`src/rtl/axi_wr_burst_sched.sv`:
```
// Splits one linear write command into page-safe INCR bursts of at most MAX_BURST
// 32-byte beats and sequences them through the write core one at a time.
module axi_wr_burst_sched #(
  parameter int ASIZE     = 32,
  parameter int LSIZE     = 10,
  parameter int CSIZE     = 24,
  parameter int MAX_BURST = 64
) (
  input  logic             axi_aclk,
  input  logic             axi_resetn,
  input  logic             cmd_valid,
  output logic             cmd_ready,
  input  logic [ASIZE-1:0] cmd_addr,
  input  logic [CSIZE-1:0] cmd_beats,
  output logic             busy,
  output logic             xfer_done,
  output logic             xfer_err,
  output logic [ASIZE-1:0] err_addr,
  output logic             write_req,
  output logic [LSIZE-1:0] req_len,
  output logic [ASIZE-1:0] req_addr,
  input  logic             req_resp,
  input  logic             req_done,
  input  logic             core_pend
);

  typedef enum logic [2:0] {IDLE, CALC, REQ, WAIT, FIN} state_t;

  state_t           state;
  logic [ASIZE-1:0] addr;
  logic [CSIZE-1:0] rem;
  logic             core_pend_d;

  // Burst length limited by remaining beats, MAX_BURST and beats left in the 4 KB page.
  function automatic logic [LSIZE-1:0] burst_len(input logic [6:0]       pg_off,
                                                 input logic [CSIZE-1:0] r);
    logic [7:0]       page;
    logic [CSIZE-1:0] lim;
    page = 8'd128 - {1'b0, pg_off};
    lim  = r;
    if (lim > CSIZE'(MAX_BURST)) lim = CSIZE'(MAX_BURST);
    if (lim > CSIZE'(page))      lim = CSIZE'(page);
    return LSIZE'(lim);
  endfunction

  always_ff @(posedge axi_aclk) begin
    if (!axi_resetn) begin
      state       <= IDLE;
      cmd_ready   <= 1'b1;
      busy        <= 1'b0;
      write_req   <= 1'b0;
      xfer_done   <= 1'b0;
      xfer_err    <= 1'b0;
      req_len     <= '0;
      req_addr    <= '0;
      err_addr    <= '0;
      rem         <= '0;
      addr        <= '0;
      core_pend_d <= 1'b0;
    end else begin
      core_pend_d <= core_pend;
      xfer_done   <= 1'b0;
      xfer_err    <= 1'b0;
      case (state)
        IDLE: begin
          if (cmd_valid) begin
            addr      <= cmd_addr & ~ASIZE'(31);
            rem       <= cmd_beats;
            cmd_ready <= 1'b0;
            busy      <= 1'b1;
            state     <= CALC;
          end
        end
        CALC: begin
          if (rem == '0) begin
            xfer_done <= 1'b1;
            state     <= FIN;
          end else begin
            req_len   <= burst_len(addr[11:5], rem);
            req_addr  <= addr;
            write_req <= 1'b1;
            state     <= REQ;
          end
        end
        REQ: begin
          if (req_resp) begin
            write_req <= 1'b0;
            state     <= WAIT;
          end
        end
        WAIT: begin
          // A completed burst wins over a coincident core_pend fall.
          if (req_done) begin
            addr <= addr + (ASIZE'(req_len) << 5);
            rem  <= rem - CSIZE'(req_len);
            if (rem == CSIZE'(req_len)) begin
              xfer_done <= 1'b1;
              state     <= FIN;
            end else begin
              state <= CALC;
            end
          end else if (core_pend_d && !core_pend) begin
            xfer_err  <= 1'b1;
            err_addr  <= req_addr;
            cmd_ready <= 1'b1;
            busy      <= 1'b0;
            state     <= IDLE;
          end
        end
        FIN: begin
          cmd_ready <= 1'b1;
          busy      <= 1'b0;
          state     <= IDLE;
        end
        default: begin
          cmd_ready <= 1'b1;
          busy      <= 1'b0;
          write_req <= 1'b0;
          state     <= IDLE;
        end
      endcase
    end
  end

endmodule

```
`config.mk`:
```
export PLATFORM = ihp-sg13g2
export DESIGN_NAME = axi_wr_burst_sched
export DESIGN_NICKNAME = d
export VERILOG_FILES = /design/src/rtl/axi_wr_burst_sched.sv
export SDC_FILE = /design/constraint.sdc
export NUM_CORES = 1
export LEC_CHECK = 0
export BUFFER_PORTS_ARGS = -buffer_cell sg13g2_buf_4
export CORE_ASPECT_RATIO = 0.7
export CORE_MARGIN = 25
export CORE_UTILIZATION = 55
export CTS_BUF_LIST = sg13g2_buf_16
export CTS_CLUSTER_SIZE = 7
export DETAILED_ROUTE_END_ITERATION = 10
export PLACE_DENSITY = 0.79
export SYNTH_ARGS = -nofsm -noshare
export SYNTH_HDL_FRONTEND = slang
export SYNTH_SLANG_ARGS = --single-unit
```
`constraint.sdc`:
```
create_clock -name axi_aclk -period 2.5 [get_ports axi_aclk]
set_clock_uncertainty 0.2 [all_clocks]
set_input_delay 0 -clock axi_aclk [delete_from_list [all_inputs] [get_ports axi_aclk]]
set_output_delay 0 -clock axi_aclk [all_outputs]
set_load 0.01 [all_outputs]
```
==> impl_metrics.json, run 1 <==
{
  "synth_area_um2": 14000,
  "seq_area_frac_synth_pct": 42.2,
  "drt_iter0_drc": 564,
  "ys_seq_elements": 121,
  "required_ps": 2460,
  "rr_startpoint": "addr[8]$_SDFFE_PN0P_",
  "status": "finished with violations",
  "synthTopCellsByArea": "dfrbpq_1 (42%), a21oi_1 (7.2%), nand2_1 (6.9%)",
  "rrSetupSlack_ps": 160,
  "avgSynthCellArea_um2": 14.4,
  "worstPathArrival_ps": 2300,
  "num_rows": 34,
  "clock_path_buffers": 3,
  "dpl.hpwl_um": 25700,
  "pwr_density_cell_nw_per_um2": 389,
  "drv_cap": 0,
  "drive_above_1_share_pct": 15.3,
  "power_mw": 7.71,
  "grt_pass1_vias": 8095,
  "hold_viol": 0,
  "area_growth_pct": 41.1,
  "grt_util_all_layers_pct": 10.8,
  "die_w_um": 241,
  "fp.dieH_um": 184,
  "hold_slack_ps": 95.0,
  "fp.dieArea_um2": 44300,
  "cts_tree": "built",
  "finish.utilization_pct": 81.1,
  "synth_top_area_cell": "dfrbpq_1",
  "fillCellCount": 960,
  "period_minus_slack_ps": 2340,
  "ant_nets": 0,
  "worst_setup_path_start_kind": "register",
  "antenna_cells": 0,
  "vdd_drop_max_uv": 6510,
  "worstPathMaxFanout": 6,
  "coreArea_um2": 24400,
  "cts_buffers": 49,
  "wl_per_cell_um": 27.0,
  "yosys_warnings": 1,
  "finalCritPeriodShare_pct": 93.5,
  "drv_slew": 0,
  "cts.sinks": 121,
  "yosysUniqueCellTypes": 40,
  "vias": 7972,
  "io_buffer_count": 122,
  "grt_pass1_wl_um": 56100,
  "relSlewSlack_pct": 81.8,
  "start_util_pct": 57.5,
  "min_path_type": "register to register",
  "drv_fanout": 1,
  "synth_cells": 972,
  "nets": 1404,
  "root_buffer": "buf_16",
  "firstDrtPassIters": 5,
  "violations": "fanout limit",
  "grt-ovfl-total": 0,
  "worstSetupStartpoint": "addr[8]$_SDFFE_PN0P_",
  "ioPinCount": 141,
  "insertion_delay_ps": 290,
  "total_leakage_power_nw": 467,
  "htreeDepth": 5,
  "routabilityCongestion": 0.529,
  "tapCellCount": 0,
  "postRouteWirelength_um": 36300,
  "setup_viol": 0,
  "netlist.area_leader.share_pct": 42.2,
  "max_freq_ghz": 0.428,
  "cts.clk_slew.worst_paths_ps": 20,
  "vias_per_cell": 5.92,
  "design_area_um2": 19800,
  "path_class": "register to register",
  "grt_max_degree": 17,
  "worst_pin_slew_ps": 457,
  "antenna_found_initial": 0,
  "route.detailed.drc": 0,
  "dpl_cell_area_um2": 16500,
  "hp-start": "addr[22]$_SDFFE_PN0P_",
  "endpoint_kind": "register"
}
worst max-delay path: stages, from the launching register on:
cell           delay, ps
dfrbpq_1             260
buf_1                170
nor2_1                70
a21oi_1              100
nand3_1              190
and4_2               210
nor4_2               230
nand3_1              160
mux2_1               170
o21ai_1               50
dlygate4sd3_1        390
synth_stat cells, drive strengths merged:
cell	instances
a21o	30
a21oi	117
a221oi	14
a22oi	27
and2	13
and3	11
and4	6
buf	108
dfrbpq	121
inv	33
mux2	8
nand2	135
nand2b	52
nand3	40
nand3b	4
nand4	12
nor2	62
nor2b	11
nor3	34
nor4	13
o21ai	84
or2	6
or3	6
or4	5
tiehi	1
tielo	1
xnor2	15
xor2	3
final cells by class:
class	instances	area (um2)	share of cell area (%)
multi-input cells	708	6810	34.4
flip-flops and latches	121	5930	29.9
repair buffers	295	3660	18.5
clock buffers	49	2220	11.2
tie cells	134	973	4.91
inverters	33	181	0.916
clock inverters	7	38.1	0.192
worst paths after layout:
path,end,cells after the start
max reg2reg,addr[31]$_SDFFE_PN0P_,10
max,addr[31]$_SDFFE_PN0P_,10
min reg2reg,addr[22]$_SDFFE_PN0P_,2
min,addr[22]$_SDFFE_PN0P_,2
timing repair:
action	CTS	global route
endpoints found under the hold margin	70	0
endpoints found under the setup margin	0	1
hold buffers	60	0
resized for setup	0	3
setup buffers	0	10
cells by family (layout without fill, tap and decap cells):
logic type	count (synthesis)	count (layout)	synth area share, %
AND/OR/NAND/NOR	410	410	26.1
AO/OA/AOI/OAI	272	272	19.4
buffers and inverters	141	384	9.24
flip-flops	121	121	42.2
XOR/XNOR	18	18	1.86
multiplexers	8	8	1.03
other	2	134	0.103
routing by layer:
layer | wire (um) | share of wire (%) | vias to the layer above | global-route usage, %
Metal1 | - | - | 4047 | -
Metal2 | 18000 | 49 | 3639 | 25.9
Metal3 | 16800 | 46 | 278 | 18.0
Metal4 | 1480 | 4.1 | 8 | 0
Metal5 | 49 | 0.13 | - | 0
sequential cells by signal, indices dropped and copies added (netlist names):
signal / cells
addr: 27
busy: 1
cmd_ready: 1
core_pend_d: 1
err_addr: 27
rem: 24
req_addr: 27
req_len: 7
state: 3
write_req: 1
xfer_done: 1
xfer_err: 1
cells in the final DEF (no fill, tap or decap), types with 15 or more instances in the layout:
cell type        n
a21o_1          29
a21oi_1        112
a22oi_1         27
buf_1          103
buf_16          49
buf_4          122
dfrbpq_1       120
dlygate4sd3_1   60
inv_1           39
nand2_1        134
nand2b_1        51
nand3_1         40
nor2_1          62
nor3_1          28
o21ai_1         84
tiehi          121
xnor2_1         15
through the flow:
step | setup WS [ps] | cells | TNS, ps
floorplan | 646 | 1104 | 0
global route | -14.2 | 1347 | -14.2
CTS | 64.4 | 1337 | 0
global placement | 439 | 1221 | 0
detailed placement | 418 | 1221 | 0
finish | 163 | 1347 | 0
power by group:
group / switching [mW] / total [mW] / internal, mW
clock: 0.947 / 3.79 / 2.84
sequential: 0.128 / 2.94 / 2.81
combinational: 0.556 / 0.988 / 0.432
total: 1.63 / 7.71 / 6.08
Note: power is estimated with default switching activity, not from simulation.
==> run 2: changes to the inputs <==
--- a/config.mk
+++ b/config.mk
@@ -12,6 +12,7 @@
 export CTS_BUF_LIST = sg13g2_buf_16
 export CTS_CLUSTER_SIZE = 7
 export DETAILED_ROUTE_END_ITERATION = 10
+export MAX_ROUTING_LAYER = Metal4
 export PLACE_DENSITY = 0.79
 export SYNTH_ARGS = -nofsm -noshare
 export SYNTH_HDL_FRONTEND = slang
==> run 2 against run 1 <==
Against the previous run:
- the run still ends with fanout limit unresolved
- final area is essentially flat
- clock power is essentially flat
- critical path depth is 1 lower
- flip-flop and latch count is the same
- register-to-register slack about the same
- utilization about the same
- non-clock buffer count unchanged
- global-route usage rose by 4.2 points
- critical path type unchanged
==> impl_metrics.json, run 2 (synthesis results as in run 1) <==
{
  "min_path_type": "primary input to register",
  "coreArea_um2": 24400,
  "design_area_um2": 19800,
  "fillCellCount": 960,
  "drv_cap": 0,
  "antenna_cells": 0,
  "relSlewSlack_pct": 82.3,
  "cts_buffers": 49,
  "grt_max_degree": 17,
  "setup_slack_ps": 152,
  "start_util_pct": 57.5,
  "worst_pin_slew_ps": 445,
  "hold_slack_ps": 98.2,
  "worstPathArrival_ps": 2310,
  "dpl.cell_count": 1221,
  "vdd_drop_max_uv": 6470,
  "grt_pass1_wl_um": 56400,
  "tns_ps": 0,
  "dpl_cell_area_um2": 16500,
  "finalCritPeriodShare_pct": 93.9,
  "route.detailed.drc": 0,
  "pwr_density_cell_nw_per_um2": 389,
  "multi_input_area_um2": 6810,
  "worst_setup_path_start_kind": "register",
  "routabilityCongestion": 0.657,
  "tapCellCount": 0,
  "total_leakage_power_nw": 467,
  "dpl.hpwl_um": 25700,
  "clock_path_buffers": 3,
  "stdcell_count": 1347,
  "io_buffer_count": 122,
  "cts_tree": "built",
  "finish.utilization_pct": 81.1,
  "slowest_delay_ps": 390,
  "die_w_um": 241,
  "violations": "fanout limit",
  "hold_viol": 0,
  "insertion_delay_ps": 290,
  "cts.sinks": 121,
  "period_minus_slack_ps": 2350,
  "htreeDepth": 5,
  "post-place-ws_ps": 418,
  "fp.dieH_um": 184,
  "vias": 7943,
  "worstPathMaxFanout": 8,
  "max_freq_ghz": 0.426,
  "endpoint_kind": "register",
  "fp.dieArea_um2": 44300,
  "grt_util_all_layers_pct": 14.9,
  "slowest_stage": "dlygate4sd3_1",
  "root_buffer": "buf_16",
  "drv_slew": 0,
  "final_cell_mix": "nand2_1 (134), buf_4 (122), dfrbpq_1 (121), tiehi (121), a21oi_1 (112)",
  "ioPinCount": 141,
  "final_common_cell": "nand2_1",
  "grt_pass1_vias": 8137,
  "drt_iter0_drc": 483,
  "drv_fanout": 1,
  "register_area_um2": 5930,
  "cts.clk_slew.worst_paths_ps": 20,
  "path_cells": "a22oi_1, a21oi_1, nand3_1, and4_2, nor4_2, nand3_1, mux2_1, o21ai_1, dlygate4sd3_1",
  "cp_common_cell": "nand3_1",
  "grt-ovfl-total": 0,
  "setup_viol": 0,
  "wl_per_cell_um": 27.0,
  "path_class": "register to register",
  "status": "finished with violations",
  "layout_top_registers": "addr (27), err_addr (27), req_addr (27)",
  "vias_per_cell": 5.90,
  "power_mw": 7.71,
  "drive_above_1_share_pct": 15.2,
  "postRouteWirelength_um": 36300,
  "required_ps": 2460,
  "ant_nets": 0,
  "nets": 1404,
  "antenna_found_initial": 0,
  "area_growth_pct": 41.1,
  "num_rows": 34,
  "firstDrtPassIters": 5
}
==> run 2: routing by layer <==
| metal | vias to the layer above | global-route usage, % | wire, um |
|---|---|---|---|
| Metal5 | - | - | 0 |
| Metal4 | 0 | 0.0889 | 1230 |
| Metal3 | 244 | 18.0 | 16900 |
| Metal2 | 3654 | 25.9 | 18200 |
| Metal1 | 4045 | - | - |
==> run 2: repair_timing <==
| action | 4_1_cts | 5_1_grt |
|---|---|---|
| setup buffers | 0 | 10 |
| hold buffers | 60 | 0 |
| hold endpoints to repair | 70 | 0 |
| gates resized for setup | 0 | 2 |
| setup endpoints to repair | 0 | 1 |
==> run 2: final timing paths <==
check                                        startpoint               endpoint  slack (ps)  depth (start not counted)
worst max-delay path            req_len[3]$_SDFFE_PN0P_  addr[31]$_SDFFE_PN0P_         150                          9
worst min register to register    addr[22]$_SDFFE_PN0P_  addr[22]$_SDFFE_PN0P_         100                          2
worst min-delay path                       cmd_addr[19]  addr[19]$_SDFFE_PN0P_         100                          4
worst max register to register  req_len[3]$_SDFFE_PN0P_  addr[31]$_SDFFE_PN0P_         150                          9
==> run 2: report_power, final <==
group          switching [mW]  internal (mW)  total [mW]
Combinational           0.557          0.432       0.989
Sequential              0.128           2.81        2.94
Clock                   0.942           2.84        3.78
==> run 2: layout make-up <==
cell class                 count  share of cell area, %
sequential                   121                   29.9
multi-input combinational    708                   34.4
timing repair buffer         295                   18.5
inverter                      33                  0.916
tie                          134                   4.91
clock inverter                 7                  0.192
clock buffer                  49                   11.2
==> run 2: critical path, delay by kind of cell, from the launching register on <==
kind	cells	cell delay [ps]
AO/OA/AOI/OAI	3	320
AND/OR/NAND/NOR	4	790
multiplexers	1	170
flip-flops	1	340
buffers and inverters	1	390
==> run 3: changes to the inputs <==
==> constraint.sdc (replaced) <==
create_clock -name axi_aclk -period 2.5 [get_ports axi_aclk]
set_clock_uncertainty 0.2 [all_clocks]
set_input_delay 0.125 -clock axi_aclk [delete_from_list [all_inputs] [get_ports axi_aclk]]
set_output_delay 0.125 -clock axi_aclk [all_outputs]
set_load 0.01 [all_outputs]
==> run 3 against run 2 <==
Against the previous run:
- the run still ends with fanout limit unresolved
- sequential power is essentially flat
- register-to-register slack improved by 20 ps
- die area unchanged
- fmax up 0.99%
- setup slack better by 23 ps
- non-clock buffer count shrank 10
- largest cell class unchanged
==> impl_metrics.json, run 3 (synthesis results as in run 1) <==
{
  "worstPathMaxFanout": 8,
  "root_buffer": "buf_16",
  "cts.clk_slew.worst_paths_ps": 20,
  "pwr_density_cell_nw_per_um2": 392,
  "endpoint_kind": "register",
  "whs_path_depth": 5,
  "grt_pass1_vias": 8162,
  "wl_metal2_um": 17800,
  "coreArea_um2": 24400,
  "tns_ps": 0,
  "cts_buffers": 49,
  "routed-wl-metal4_um": 1280,
  "rr_startpoint": "req_len[0]$_SDFFE_PN0P_",
  "firstDrtPassIters": 4,
  "start_util_pct": 57.5,
  "antenna_found_initial": 0,
  "cts.sinks": 121,
  "grt-ovfl-total": 0,
  "drv_slew": 0,
  "total_leakage_power_nw": 477,
  "drive_above_1_share_pct": 15.0,
  "slowest_stage": "dlygate4sd3_1",
  "setup_viol": 0,
  "drv_cap": 0,
  "r2r_end": "addr[31]$_SDFFE_PN0P_",
  "ant_nets": 0,
  "hold_slack_ps": 17.1,
  "final_common_cell": "nand2_1",
  "htreeDepth": 5,
  "antenna_cells": 0,
  "period_minus_slack_ps": 2320,
  "route.detailed.drc": 0,
  "max_freq_ghz": 0.430,
  "min_to": "addr[10]$_SDFFE_PN0P_",
  "vias": 7970,
  "hp-start": "cmd_addr[10]",
  "ff2ff_path_depth": 9,
  "area_growth_pct": 39.7,
  "dpl.hpwl_um": 25800,
  "status": "finished with violations",
  "clock_path_buffers": 3,
  "tapCellCount": 0,
  "layout_top_registers": "addr (27), err_addr (27), req_addr (27)",
  "path_class": "register to register",
  "num_rows": 34,
  "finalCritPeriodShare_pct": 93.0,
  "rsz0062_at_grt": "no",
  "violations": "fanout limit",
  "hold_viol": 0,
  "postRouteWirelength_um": 35700,
  "vias_per_cell": 5.96,
  "drv_fanout": 1,
  "cts_tree": "built",
  "worst_pin_slew_ps": 423,
  "grt_pass1_wl_um": 56100,
  "required_ps": 2460,
  "wl_per_cell_um": 26.7,
  "die_w_um": 241,
  "worst_setup_path_start_kind": "register",
  "nets": 1394,
  "ioPinCount": 141,
  "grt_max_degree": 17,
  "fp.dieH_um": 184,
  "dr_wl_metal3_um": 16600,
  "drt_iter0_drc": 507,
  "vdd_drop_max_uv": 8320,
  "final_cell_mix": "nand2_1 (134), buf_4 (122), dfrbpq_1 (121), tiehi (121), a21oi_1 (112)",
  "relSlewSlack_pct": 83.1,
  "min_path_type": "primary input to register",
  "routabilityCongestion": 0.657,
  "stdcell_count": 1337,
  "fillCellCount": 973,
  "io_buffer_count": 122,
  "grt_util_all_layers_pct": 14.9,
  "path_cells": "a22oi_1, o21ai_1, nand3_1, and4_1, nor4_2, nand3_1, mux2_1, o21ai_1, dlygate4sd3_1",
  "insertion_delay_ps": 290,
  "slowest_delay_ps": 380,
  "worstPathArrival_ps": 2280,
  "fp.dieArea_um2": 44300,
  "dpl.cell_count": 1219,
  "rrSetupSlack_ps": 180
}
==> run 3: layout make-up <==
class / instances / area, um2 / share of cell area, %
sequential: 121 / 5930 / 30.2
inverter: 33 / 181 / 0.925
clock inverter: 7 / 38.1 / 0.194
clock buffer: 49 / 2220 / 11.3
tie: 134 / 973 / 4.96
timing repair buffer: 285 / 3470 / 17.7
multi-input combinational: 708 / 6800 / 34.7
==> run 3: per-stage QoR <==
stage,worst slack [ps],cell area (um2),utilization [%],power [mW]
after CTS,67.6,19600,80.1,7.66
after global placement,361,16400,67.1,3.79
after detailed placement,303,16400,67.1,3.82
final,175,19600,80.3,7.68
after global routing,20.7,19600,80.3,7.91
after floorplan,646,15000,-,3.59
==> run 3: per-layer routing <==
metal,vias to the layer above,track usage [%],share of wire (%)
Metal1,4017,-,-
Metal3,300,17.9,46
Metal4,0,0.158,3.6
Metal2,3653,25.6,50
Metal5,-,-,0
==> run 3: what timing repair did <==
action | CTS | global route
setup buffers | 0 | 6
hold endpoints to repair | 56 | 0
gates resized for setup | 0 | 1
setup endpoints to repair | 0 | 1
hold buffers | 56 | 0
==> run 3: worst max-delay path: cells and delay by family (launching register included) <==
family	cells	cell delay, ps
muxes	1	180
AOI/OAI and AO/OA	3	330
DFF	1	310
and+or+nand+nor	4	780
buffers and inverters	1	380
==> run 3: worst max path at each step <==
stage	start	slack, ps	endpoint
2_1_floorplan	req_len[0]$_SDFFE_PN0P_	650	rem[18]$_SDFFE_PN0P_
3_3_place_gp	addr[5]$_SDFFE_PN0P_	360	req_len[4]$_SDFFE_PN0P_
3_5_place_dp	req_len[0]$_SDFFE_PN0P_	300	rem[14]$_SDFFE_PN0P_
4_1_cts	req_len[5]$_SDFFE_PN0P_	70	addr[31]$_SDFFE_PN0P_
5_1_grt	req_len[0]$_SDFFE_PN0P_	20	rem[14]$_SDFFE_PN0P_
6_report	req_len[0]$_SDFFE_PN0P_	180	addr[31]$_SDFFE_PN0P_
==> run 3: power breakdown <==
part	internal [mW]	switching [mW]
sequential	2.81	0.119
combinational	0.417	0.562
clock	2.84	0.934
total	6.07	1.61
